**config.mk**
```make
export PLATFORM = asap7
export DESIGN_NAME = traffic_light_ctrl
export DESIGN_NICKNAME = d
export VERILOG_FILES = /design/src/rtl/traffic_pkg.sv /design/src/rtl/tl_phase_timer.sv /design/src/rtl/traffic_light_ctrl.sv
export SDC_FILE = /design/constraint.sdc
export NUM_CORES = 1
export LEC_CHECK = 0
export BUFFER_PORTS_ARGS = -buffer_cell BUFx2_ASAP7_75t_R
export CORE_ASPECT_RATIO = 1.1
export CORE_MARGIN = 2
export CORE_UTILIZATION = 45
export CORNER = WC
export CTS_BUF_LIST = BUFx8_ASAP7_75t_R
export DETAILED_ROUTE_END_ITERATION = 8
export PLACE_DENSITY = 0.68
export SLEW_MARGIN = 20
export SYNTH_ARGS = -nofsm -noshare
export SYNTH_HDL_FRONTEND = slang
export SYNTH_SLANG_ARGS = --single-unit
```
**constraint.sdc**
```tcl
# times in ps, capacitances in fF
create_clock -name clk -period 1085 [get_ports clk]
set_input_delay 108.5 -clock clk [delete_from_list [all_inputs] [get_ports clk]]
set_output_delay 108.5 -clock clk [all_outputs]
set_load 10 [all_outputs]
```
**src/rtl/traffic_pkg.sv**
```systemverilog
// rtl/traffic_pkg.sv - lamp codes, phase enum and phase helpers for the intersection controller
package traffic_pkg;

  localparam logic [1:0] LAMP_OFF    = 2'd0;
  localparam logic [1:0] LAMP_GREEN  = 2'd1;
  localparam logic [1:0] LAMP_YELLOW = 2'd2;
  localparam logic [1:0] LAMP_RED    = 2'd3;

  typedef enum logic [2:0] {
    A_GREEN  = 3'd0,
    A_YELLOW = 3'd1,
    CLEAR_AB = 3'd2,
    B_GREEN  = 3'd3,
    B_YELLOW = 3'd4,
    CLEAR_BA = 3'd5
  } phase_e;

  function automatic int phase_dur(input phase_e ph, input int green_a, input int green_b,
                                   input int yellow, input int clear);
    int d;
    case (ph)
      A_GREEN:            d = green_a;
      A_YELLOW, B_YELLOW: d = yellow;
      B_GREEN:            d = green_b;
      CLEAR_AB, CLEAR_BA: d = clear;
      default:            d = 1;
    endcase
    return d;
  endfunction

  function automatic phase_e next_phase(input phase_e ph);
    phase_e n;
    case (ph)
      A_GREEN:  n = A_YELLOW;
      A_YELLOW: n = CLEAR_AB;
      CLEAR_AB: n = B_GREEN;
      B_GREEN:  n = B_YELLOW;
      B_YELLOW: n = CLEAR_BA;
      default:  n = A_GREEN;
    endcase
    return n;
  endfunction

endpackage

```
**src/rtl/tl_phase_timer.sv**
```systemverilog
// rtl/tl_phase_timer.sv - tick-enabled phase counter with synchronous clear and terminal-count flag
module tl_phase_timer #(
  parameter int CNT_W = 6
) (
  input  logic             clk,
  input  logic             reset,
  input  logic             tick,
  input  logic             clear,
  input  logic [CNT_W-1:0] term_val,
  output logic [CNT_W-1:0] count,
  output logic             term
);

  logic [CNT_W-1:0] count_q, count_d;

  always_comb begin
    count_d = count_q;
    if (clear) begin
      count_d = '0;
    end else if (tick) begin
      count_d = count_q + CNT_W'(1);
    end
  end

  always_ff @(posedge clk or posedge reset) begin
    if (reset) begin
      count_q <= '0;
    end else begin
      count_q <= count_d;
    end
  end

  assign count = count_q;
  assign term  = (count_q == term_val);

endmodule

```
**src/rtl/traffic_light_ctrl.sv**
```systemverilog
// rtl/traffic_light_ctrl.sv - two-approach intersection controller with all-red clearance
// Optional pedestrian request / walk feature enabled by defining PED_REQ_EN.
module traffic_light_ctrl
  import traffic_pkg::*;
#(
  parameter int GREEN_A_T   = 25,
  parameter int GREEN_B_T   = 10,
  parameter int YELLOW_T    = 3,
  parameter int CLEAR_T     = 1,
  parameter int MIN_GREEN_T = 8,
  parameter int CNT_W       = 6
) (
  input  logic             clk,
  input  logic             reset,
  input  logic             tick,
`ifdef PED_REQ_EN
  input  logic             ped_req,
  output logic             walk,
`endif
  output logic [1:0]       light_a,
  output logic [1:0]       light_b,
  output logic [2:0]       state,
  output logic [CNT_W-1:0] count
);

  phase_e           state_q, state_d;
  logic [CNT_W-1:0] term_val;
  logic             term;
  logic             illegal;
  logic             advance;
  logic             clear;
  logic             ped_pend;
  logic             early_exit;

  assign term_val = CNT_W'(phase_dur(state_q, GREEN_A_T, GREEN_B_T, YELLOW_T, CLEAR_T) - 1);
  assign illegal  = (3'(state_q) > 3'd5);

  // A pending pedestrian request cuts A green short once the minimum has elapsed.
  assign early_exit = (state_q == A_GREEN) && ped_pend && (count >= CNT_W'(MIN_GREEN_T - 1));
  assign advance    = tick && !illegal && (term || early_exit);
  assign clear      = illegal || advance;

  tl_phase_timer #(
    .CNT_W(CNT_W)
  ) u_timer (
    .clk     (clk),
    .reset   (reset),
    .tick    (tick),
    .clear   (clear),
    .term_val(term_val),
    .count   (count),
    .term    (term)
  );

  always_comb begin
    state_d = state_q;
    if (illegal) begin
      state_d = CLEAR_BA;
    end else if (advance) begin
      state_d = next_phase(state_q);
    end
  end

  always_ff @(posedge clk or posedge reset) begin
    if (reset) begin
      state_q <= CLEAR_BA;
    end else begin
      state_q <= state_d;
    end
  end

  always_comb begin
    light_a = LAMP_RED;
    light_b = LAMP_RED;
    case (state_q)
      A_GREEN:  light_a = LAMP_GREEN;
      A_YELLOW: light_a = LAMP_YELLOW;
      B_GREEN:  light_b = LAMP_GREEN;
      B_YELLOW: light_b = LAMP_YELLOW;
      default: begin
        light_a = LAMP_RED;
        light_b = LAMP_RED;
      end
    endcase
  end

  assign state = state_q;

`ifdef PED_REQ_EN
  logic ped_pend_q, ped_pend_d;
  logic walk_q, walk_d;
  logic enter_b, leave_b;

  assign enter_b = advance && (state_q == CLEAR_AB);
  assign leave_b = advance && (state_q == B_GREEN);

  // A request landing on the B-green entry edge survives into the next cycle.
  always_comb begin
    ped_pend_d = ped_pend_q | ped_req;
    walk_d     = walk_q;
    if (enter_b) begin
      ped_pend_d = ped_req;
      walk_d     = ped_pend_q;
    end else if (leave_b || illegal) begin
      walk_d = 1'b0;
    end
  end

  always_ff @(posedge clk or posedge reset) begin
    if (reset) begin
      ped_pend_q <= 1'b0;
      walk_q     <= 1'b0;
    end else begin
      ped_pend_q <= ped_pend_d;
      walk_q     <= walk_d;
    end
  end

  assign ped_pend = ped_pend_q;
  assign walk     = walk_q;
`else
  assign ped_pend = 1'b0;
`endif

endmodule

```
==> results of run 1 <==
==> cells by family after synthesis <==
kind of cell              count (synthesis)
AOI/OAI and AO/OA                        17
and+or+nand+nor                          27
buffers and inverters                    19
other                                     1
DFF                                       9
xor gates and xnor gates                  6
==> flip-flops by register name (all words and copies together), names as in the netlist <==
name and count:
u_timer.count 6, state 3
==> critical path, delay by kind of cell, from the launching register on <==
kind | cells | cell delay (ps)
buf+inv | 1 | 61
simple gates | 2 | 82
flops | 1 | 136
==> Yosys cell counts <==
| library cell | number |
|---|---|
| OR2x4 | 1 |
| BUFx12f | 1 |
| INVx6 | 1 |
| NOR2x1 | 1 |
| BUFx3 | 2 |
| AO21x1 | 2 |
| INVx2 | 2 |
| TIEHIx1 | 1 |
| INVx5 | 1 |
| OAI21x1 | 3 |
| OR3x1 | 5 |
| OA21x2 | 1 |
| XNOR2x2 | 5 |
| AO221x2 | 2 |
| AND3x2 | 2 |
| AO21x2 | 1 |
| AND2x2 | 7 |
| OR5x1 | 1 |
| BUFx2 | 1 |
| AND3x1 | 3 |
| AOI211x1 | 1 |
| XNOR2x1 | 1 |
| OR5x2 | 1 |
| INVx1 | 8 |
| NAND2x1 | 5 |
| OA211x2 | 2 |
| AOI21x1 | 2 |
| BUFx6f | 3 |
| DFFASRHQNx1 | 9 |
| NAND3x1 | 1 |
| AO211x2 | 3 |
==> power by group <==
group	total (mW)	switching, mW	internal [mW]
Combinational	0.0512	0.0314	0.0197
Clock	0.0108	0.00329	0.00750
Sequential	0.0186	0.00669	0.0119
==> final timing paths <==
kind / endpoint / slack, ps
max: light_b[0] / 636
max in group asynchronous: state[2] / 936
min reg2reg: u_timer.count[4] / 115
max reg2reg: u_timer.count[2] / 642
min: u_timer.count[3] / 80
min in group clk: u_timer.count[4] / 115
==> metrics by stage <==
stage	cell area, µm²	util [%]	setup WS, ps
3_5_place_dp	12.6	55.7	645
3_3_place_gp	12.6	55.7	645
4_1_cts	13.2	58.3	634
5_1_grt	13.2	58.3	625
2_1_floorplan	11.4	-	633
6_report	13.2	58.3	636
==> metal layers <==
layer	share of wire (%)	global-route usage [%]	up-vias	wire length, µm
M1	-	-	289	-
M2	38	7.64	400	82
M3	48	6.01	38	103
M4	9.8	1.92	9	21
M5	2.3	0.999	0	5
M6	0	0	0	0
M7	0	0	-	0
==> final cells by class <==
class,instances,area (µm²),share of cell area [%]
Clock buffer,3,0.525,3.99
Clock inverter,1,0.0583,0.443
Inverter,12,0.685,5.21
Multi-Input combinational cell,50,5.93,45.1
Sequential cell,9,3.41,25.9
Tap cell,36,1.05,7.98
Tie cell,9,0.394,2.99
Timing Repair Buffer,15,1.09,8.31
==> results by group, run 1 <==
CTS
  • TritonCTS buffer count: 3
  • H-tree depth: 1
  • Hold-fix buffers, CTS: 0
  • Clock Tree Root: BUFx8
  • CTS-repair resized insts: 0
  • CTS Sinks: 9
  • CTS clock-pin slew for the worst setup and hold paths: 17 ps
  • CTS tree: done
  • Worst skew pair latency: 60 ps
  • Setup bufs post-CTS: 0
  • Max clock buf depth: 2

Drt
  • First DRT Iteration DRCs: 49
  • Residual DRC count: 0
  • Post-route ant nets: 0
  • Detailed Routing Iterations Pass 1: 2
  • Final WL: 214 µm
  • Vias: 736
  • Wirelength per Cell: 1.59 µm
  • Vias per cell: 5.45

Yosys
  • Distinct cell type count after synthesis: 31
  • XOR/XNOR Fraction of Synth Area: 8.86%
  • Synth area leaders: DFFASRHQNx1 (31%), XNOR2x2 (7.3%), AO211x2 (6.3%)
  • Gate Count Post-Synth: 79
  • Fraction of the yosys area taken by sequential cells: 31.0%
  • Mean Syn Cell Area: 0.140 µm²
  • Main combinational cell family by area after synthesis: simple AND/OR/NAND/NOR gates
  • Adder-cell area share of the yosys netlist: 0%
  • Area share of the largest cell type after synthesis: 31.0%
  • Cell Area, Synth: 11.0 µm²
  • Yosys warns: 1
  • Compound-Gate Fraction of Synth Area: 21.7%
  • Simple-gate area share of the yosys netlist: 23.3%
  • Area leader, netlist: DFFASRHQNx1
  • Flops & latches, synth: 9

Critical path
  • CP Launch Type: flop
  • Crit. End Element: output port
  • Origin of the worst setup path: state[0]
  • Worst r2r src: state[2]
  • CP max-delay cell: DFFASRHQNx1
  • Worst R2R Path Depth: 5
  • Worst path required time: 977 ps
  • Setup CP Type: reg -> out
  • CP peak stage delay: 136 ps
  • CP Max Fanout: 9
  • Crit path DAT: 341 ps
  • Crit path cell chain: AND2x2, NAND2x1, BUFx2

Timing
  • Final setup fails: 0
  • Post-Route Setup TNS: 0 ps
  • RSZ-0062 raised after global routing: no
  • Skew final: 1.42 ps
  • Count of final hold-check violations: 0
  • WHS: 80.3 ps
  • Slew Limit Headroom: 53.7%
  • Fmax: 2230 MHz
  • Slew Viols, Final: 0
  • Min Tclk post-route: 449 ps
  • Fin crit share: 41.4%
  • Slew @ Worst Pin: 148 ps

Layout
  • Layout Nets: 103
  • Fin cells: 135
  • Area Growth Syn to Fin: 19.3%
  • Commonest non-fill, non-tap cells in the layout: BUFx2 (15), DFFASRHQNx1 (9), TIEHIx1 (9)
  • Share of cells above drive strength 1: 48.5%
  • Most common cell after layout, fill and taps aside: BUFx2
  • Filler cells: 129
  • N_diodes: 0

Place
  • IO Port Bufs: 15
  • HPWL after DPL: 170 µm
  • Placed Cells: 131
  • Final Wtd Congestion: 0.523

Global route
  • First-pass GRT wire length: 348 µm
  • Total GRT Usage: 3.38%
  • Largest net degree at the start of global routing: 10
  • Vias in the first global route: 677
  • Grt ovf: 0

Floorplan
  • Initial core utilization: 48.8%
  • Die area: 80.1 µm²
  • Core area: 22.6 µm²
  • I/O pin total: 16
  • Die X: 8.72 µm
  • FP Rows: 18
  • Die Y: 9.19 µm

Run
  • Max_cap viols: 0

Min path
  • Min-Delay Path Class: in -> async

Pwr
  • Pleak: 127 nW
  • Worst vdd ir: 1.95 mV
  • Pwr/cell area: 6130 mW/mm²
  • Tot Pwr: 80.6 µW

Status
  • Status: finished, final reports clean
No activity file was read; power rests on OpenSTA's default activity.
==> run 2, diff against run 1 <==
ABC_AREA = 1   (was default)
PLACE_DENSITY = 0.7   (was 0.68)
clock period = 386 ps   (was 1085 ps; I/O delays follow)
==> results by group, run 2 <==
Place
  • Final Wtd Congestion: 0.516 (-1.3%)
  • Placed cell areas: 15.3 µm² (+21%)
  • HPWL after DPL: 188 µm (+11%)
  • IO Port Bufs: 15 (unchanged)

Timing
  • Final setup fails: 5 (+5)
  • Slew Limit Headroom: 59.5% (+5.8 points)
  • Fmax: 2520 MHz
  • Skew final: 1.28 ps (-0.142 ps)
  • Fin crit share: 103%
  • Slew @ Worst Pin: 129 ps (-18.6 ps)
  • Final worst setup slack: -10.4 ps (-646 ps)
  • Slew Viols, Final: 0 (unchanged)
  • Min Tclk post-route: 396 ps
  • Count of final hold-check violations: 0 (unchanged)
  • RSZ-0062 raised after global routing: yes

Global route
  • Total GRT Usage: 3.59% (+0.21 points)
  • Largest net degree at the start of global routing: 10 (unchanged)
  • First-pass GRT wire length: 387 µm (+11%)
  • Grt ovf: 0 (unchanged)
  • Vias in the first global route: 854 (+26%)

Yosys
  • Distinct cell type count after synthesis: 23 (-26%)
  • Ys flop type: DFFASRHQNx1
  • Commonest cells post-synth: DFFASRHQNx1 (9), INVx1 (9), NAND2x1 (9), OAI21x1 (9), NOR2x1 (7)
  • Area leader, netlist: DFFASRHQNx1
  • Yosys warns: 1 (unchanged)
  • Flops & latches, synth: 9 (unchanged)
  • Gate Count Post-Synth: 86 (+8.9%)
  • Area share of the largest cell type after synthesis: 28.7% (-2.2 points)
  • Fraction of the yosys area taken by sequential cells: 28.7% (-2.2 points)
  • Synth area leaders: DFFASRHQNx1 (29%), OAI21x1 (8.8%), BUFx12f (6.6%)
  • Cell Area, Synth: 11.9 µm² (+7.7%)
  • Mean Syn Cell Area: 0.138 µm² (-1.1%)
  • Async set or reset register ratio after synthesis: 100% (unchanged)

Drt
  • Detailed Routing Iterations Pass 1: 2 (unchanged)
  • First DRT Iteration DRCs: 12 (-76%)
  • Post-route ant nets: 0 (unchanged)
  • Residual DRC count: 0 (unchanged)
  • Vias per cell: 5.09 (-6.7%)
  • Final WL: 232 µm (+8.4%)
  • Wirelength per Cell: 1.35 µm (-15%)
  • Vias: 875 (+19%)

Status
  • Status: complete, but fails checks
  • Failing checks: negative setup slack

Floorplan
  • Die Y: 9.39 µm (+2.1%)
  • I/O pin total: 16 (unchanged)
  • Core area: 24.7 µm² (+9.2%)
  • Die X: 8.90 µm (+2.0%)
  • Die area: 83.5 µm² (+4.2%)
  • Initial core utilization: 48.1% (-0.70 points)
  • FP Rows: 19 (+1)

Layout
  • N_diodes: 0 (unchanged)
  • Most common cell after layout, fill and taps aside: BUFx2
  • Sequential cell area: 3.41 µm² (unchanged)
  • Post-layout instance area: 16.4 µm² (+25%)
  • Layout Nets: 138 (+34%)
  • Area Growth Syn to Fin: 38.5%
  • Area occupied by multi-input gates: 6.69 µm² (+13%)
  • Final design utilization: 66.6% (+8.4 points)
  • Share of cells above drive strength 1: 51.5% (+3.0 points)
  • Filler cells: 144 (+12%)
  • Max reg flops: 6 (unchanged)
  • Commonest non-fill, non-tap cells in the layout: BUFx2 (30), NAND2x1 (9), OAI21x1 (9), DFFASRHQNx1 (9), TIEHIx1 (9)

CTS
  • TritonCTS buffer count: 3 (unchanged)
  • H-tree depth: 1 (unchanged)
  • Max clock buf depth: 2 (unchanged)
  • Clock Tree Root: BUFx8
  • CTS clock-pin slew for the worst setup and hold paths: 16 ps (about the same)
  • Hold-fix buffers, CTS: 0 (unchanged)
  • CTS Sinks: 9 (unchanged)
  • Worst skew pair latency: 59 ps (about the same)
  • CTS tree: done

Pwr
  • Pwr/cell area: 14900 mW/mm² (+140%)
  • Pleak: 195 nW (+53%)
  • Worst vdd ir: 5.10 mV (+160%)

Critical path
  • CP Launch Type: flop
  • Worst path required time: 416 ps (-561 ps)
  • Setup CP Type: reg -> reg
  • CP Max Fanout: 8 (-1)
  • Crit. End Element: flop
  • Crit path DAT: 426 ps (+86 ps)

Min path
  • Min-Delay Path Class: in -> async

Run
  • Max_cap viols: 0 (unchanged)
[run 2: cell count changes after synthesis, sizes merged, moves of 6 or more]
cell,delta
AND2,-6
NAND2,+8
NOR2,+8
OAI21,+6
XNOR2,-6
[run 2: cell families after synthesis]
logic type / Yosys count / synth area share (%)
AOI/OAI and AO/OA: 18 / 17.2
xor gates and xnor gates: 3 / 4.18
buffers and inverters: 20 / 14.5
DFF: 9 / 28.7
other: 1 / 0.369
and+or+nand+nor: 35 / 35.0
[run 2: cell type report]
cell class | count | share of cell area [%]
Clock buffer | 3 | 3.19
Tap cell | 38 | 6.74
Multi-Input combinational cell | 56 | 40.7
Timing Repair Buffer | 40 | 20.2
Clock inverter | 1 | 0.266
Inverter | 16 | 5.68
Sequential cell | 9 | 20.8
Tie cell | 9 | 2.40
[run 2: final timing paths]
path                                  start                to  slack (ps)  cells past startpoint
min reg2reg                u_timer.count[0]  u_timer.count[0]         101                      1
min in group clk                       tick  u_timer.count[0]          15                      3
max reg2reg                        state[2]  u_timer.count[4]         -10                      6
min                                   reset          state[1]          10                      2
max                                state[2]  u_timer.count[4]         -10                      6
max in group asynchronous             reset          state[0]         310                      2
[run 2: routing by layer]
layer | GRT usage (%) | wire, µm | vias to the layer above | part of all wire (%)
M6 | 0 | 0 | 0 | 0
M5 | 1.28 | 8 | 0 | 3.4
M2 | 6.53 | 75 | 471 | 32
M3 | 8.08 | 127 | 40 | 55
M7 | 0 | 0 | - | 0
M1 | - | - | 350 | -
M4 | 1.38 | 21 | 14 | 9.1
[run 2: through the flow]
stage          hold WS [ps]  setup WS (ps)  power (mW)  setup TNS, ps  cells
5_1_grt                14.6          -25.2       0.255           -145    172
2_1_floorplan          42.0          -39.7       0.181           -274     94
3_5_place_dp           77.8          -8.35       0.208          -28.1    162
4_1_cts                13.0          -7.08       0.239          -25.4    167
6_report               9.69          -10.4       0.245          -27.4    172
3_3_place_gp           77.7          -6.10       0.207          -21.5    162
[run 2: critical path: stages (launching register included)]
cell and delay [ps]:
DFFASRHQNx1 102, BUFx6f 43, NAND3x2 28, XOR2x1 41, NOR3x1 29, AOI21x1 60, AND3x2 63
[run 2: what timing repair did]
item / 4_1_cts / 5_1_grt
setup buffers: 1 / 5
endpoints found under the setup margin: 7 / 10
gates resized for setup: 1 / 7
pin swaps: 0 / 11
[run 2: where the power goes]
group / switching [mW] / internal [mW]
Sequential: 0.00847 / 0.0324
Combinational: 0.108 / 0.0666
Clock: 0.00839 / 0.0209
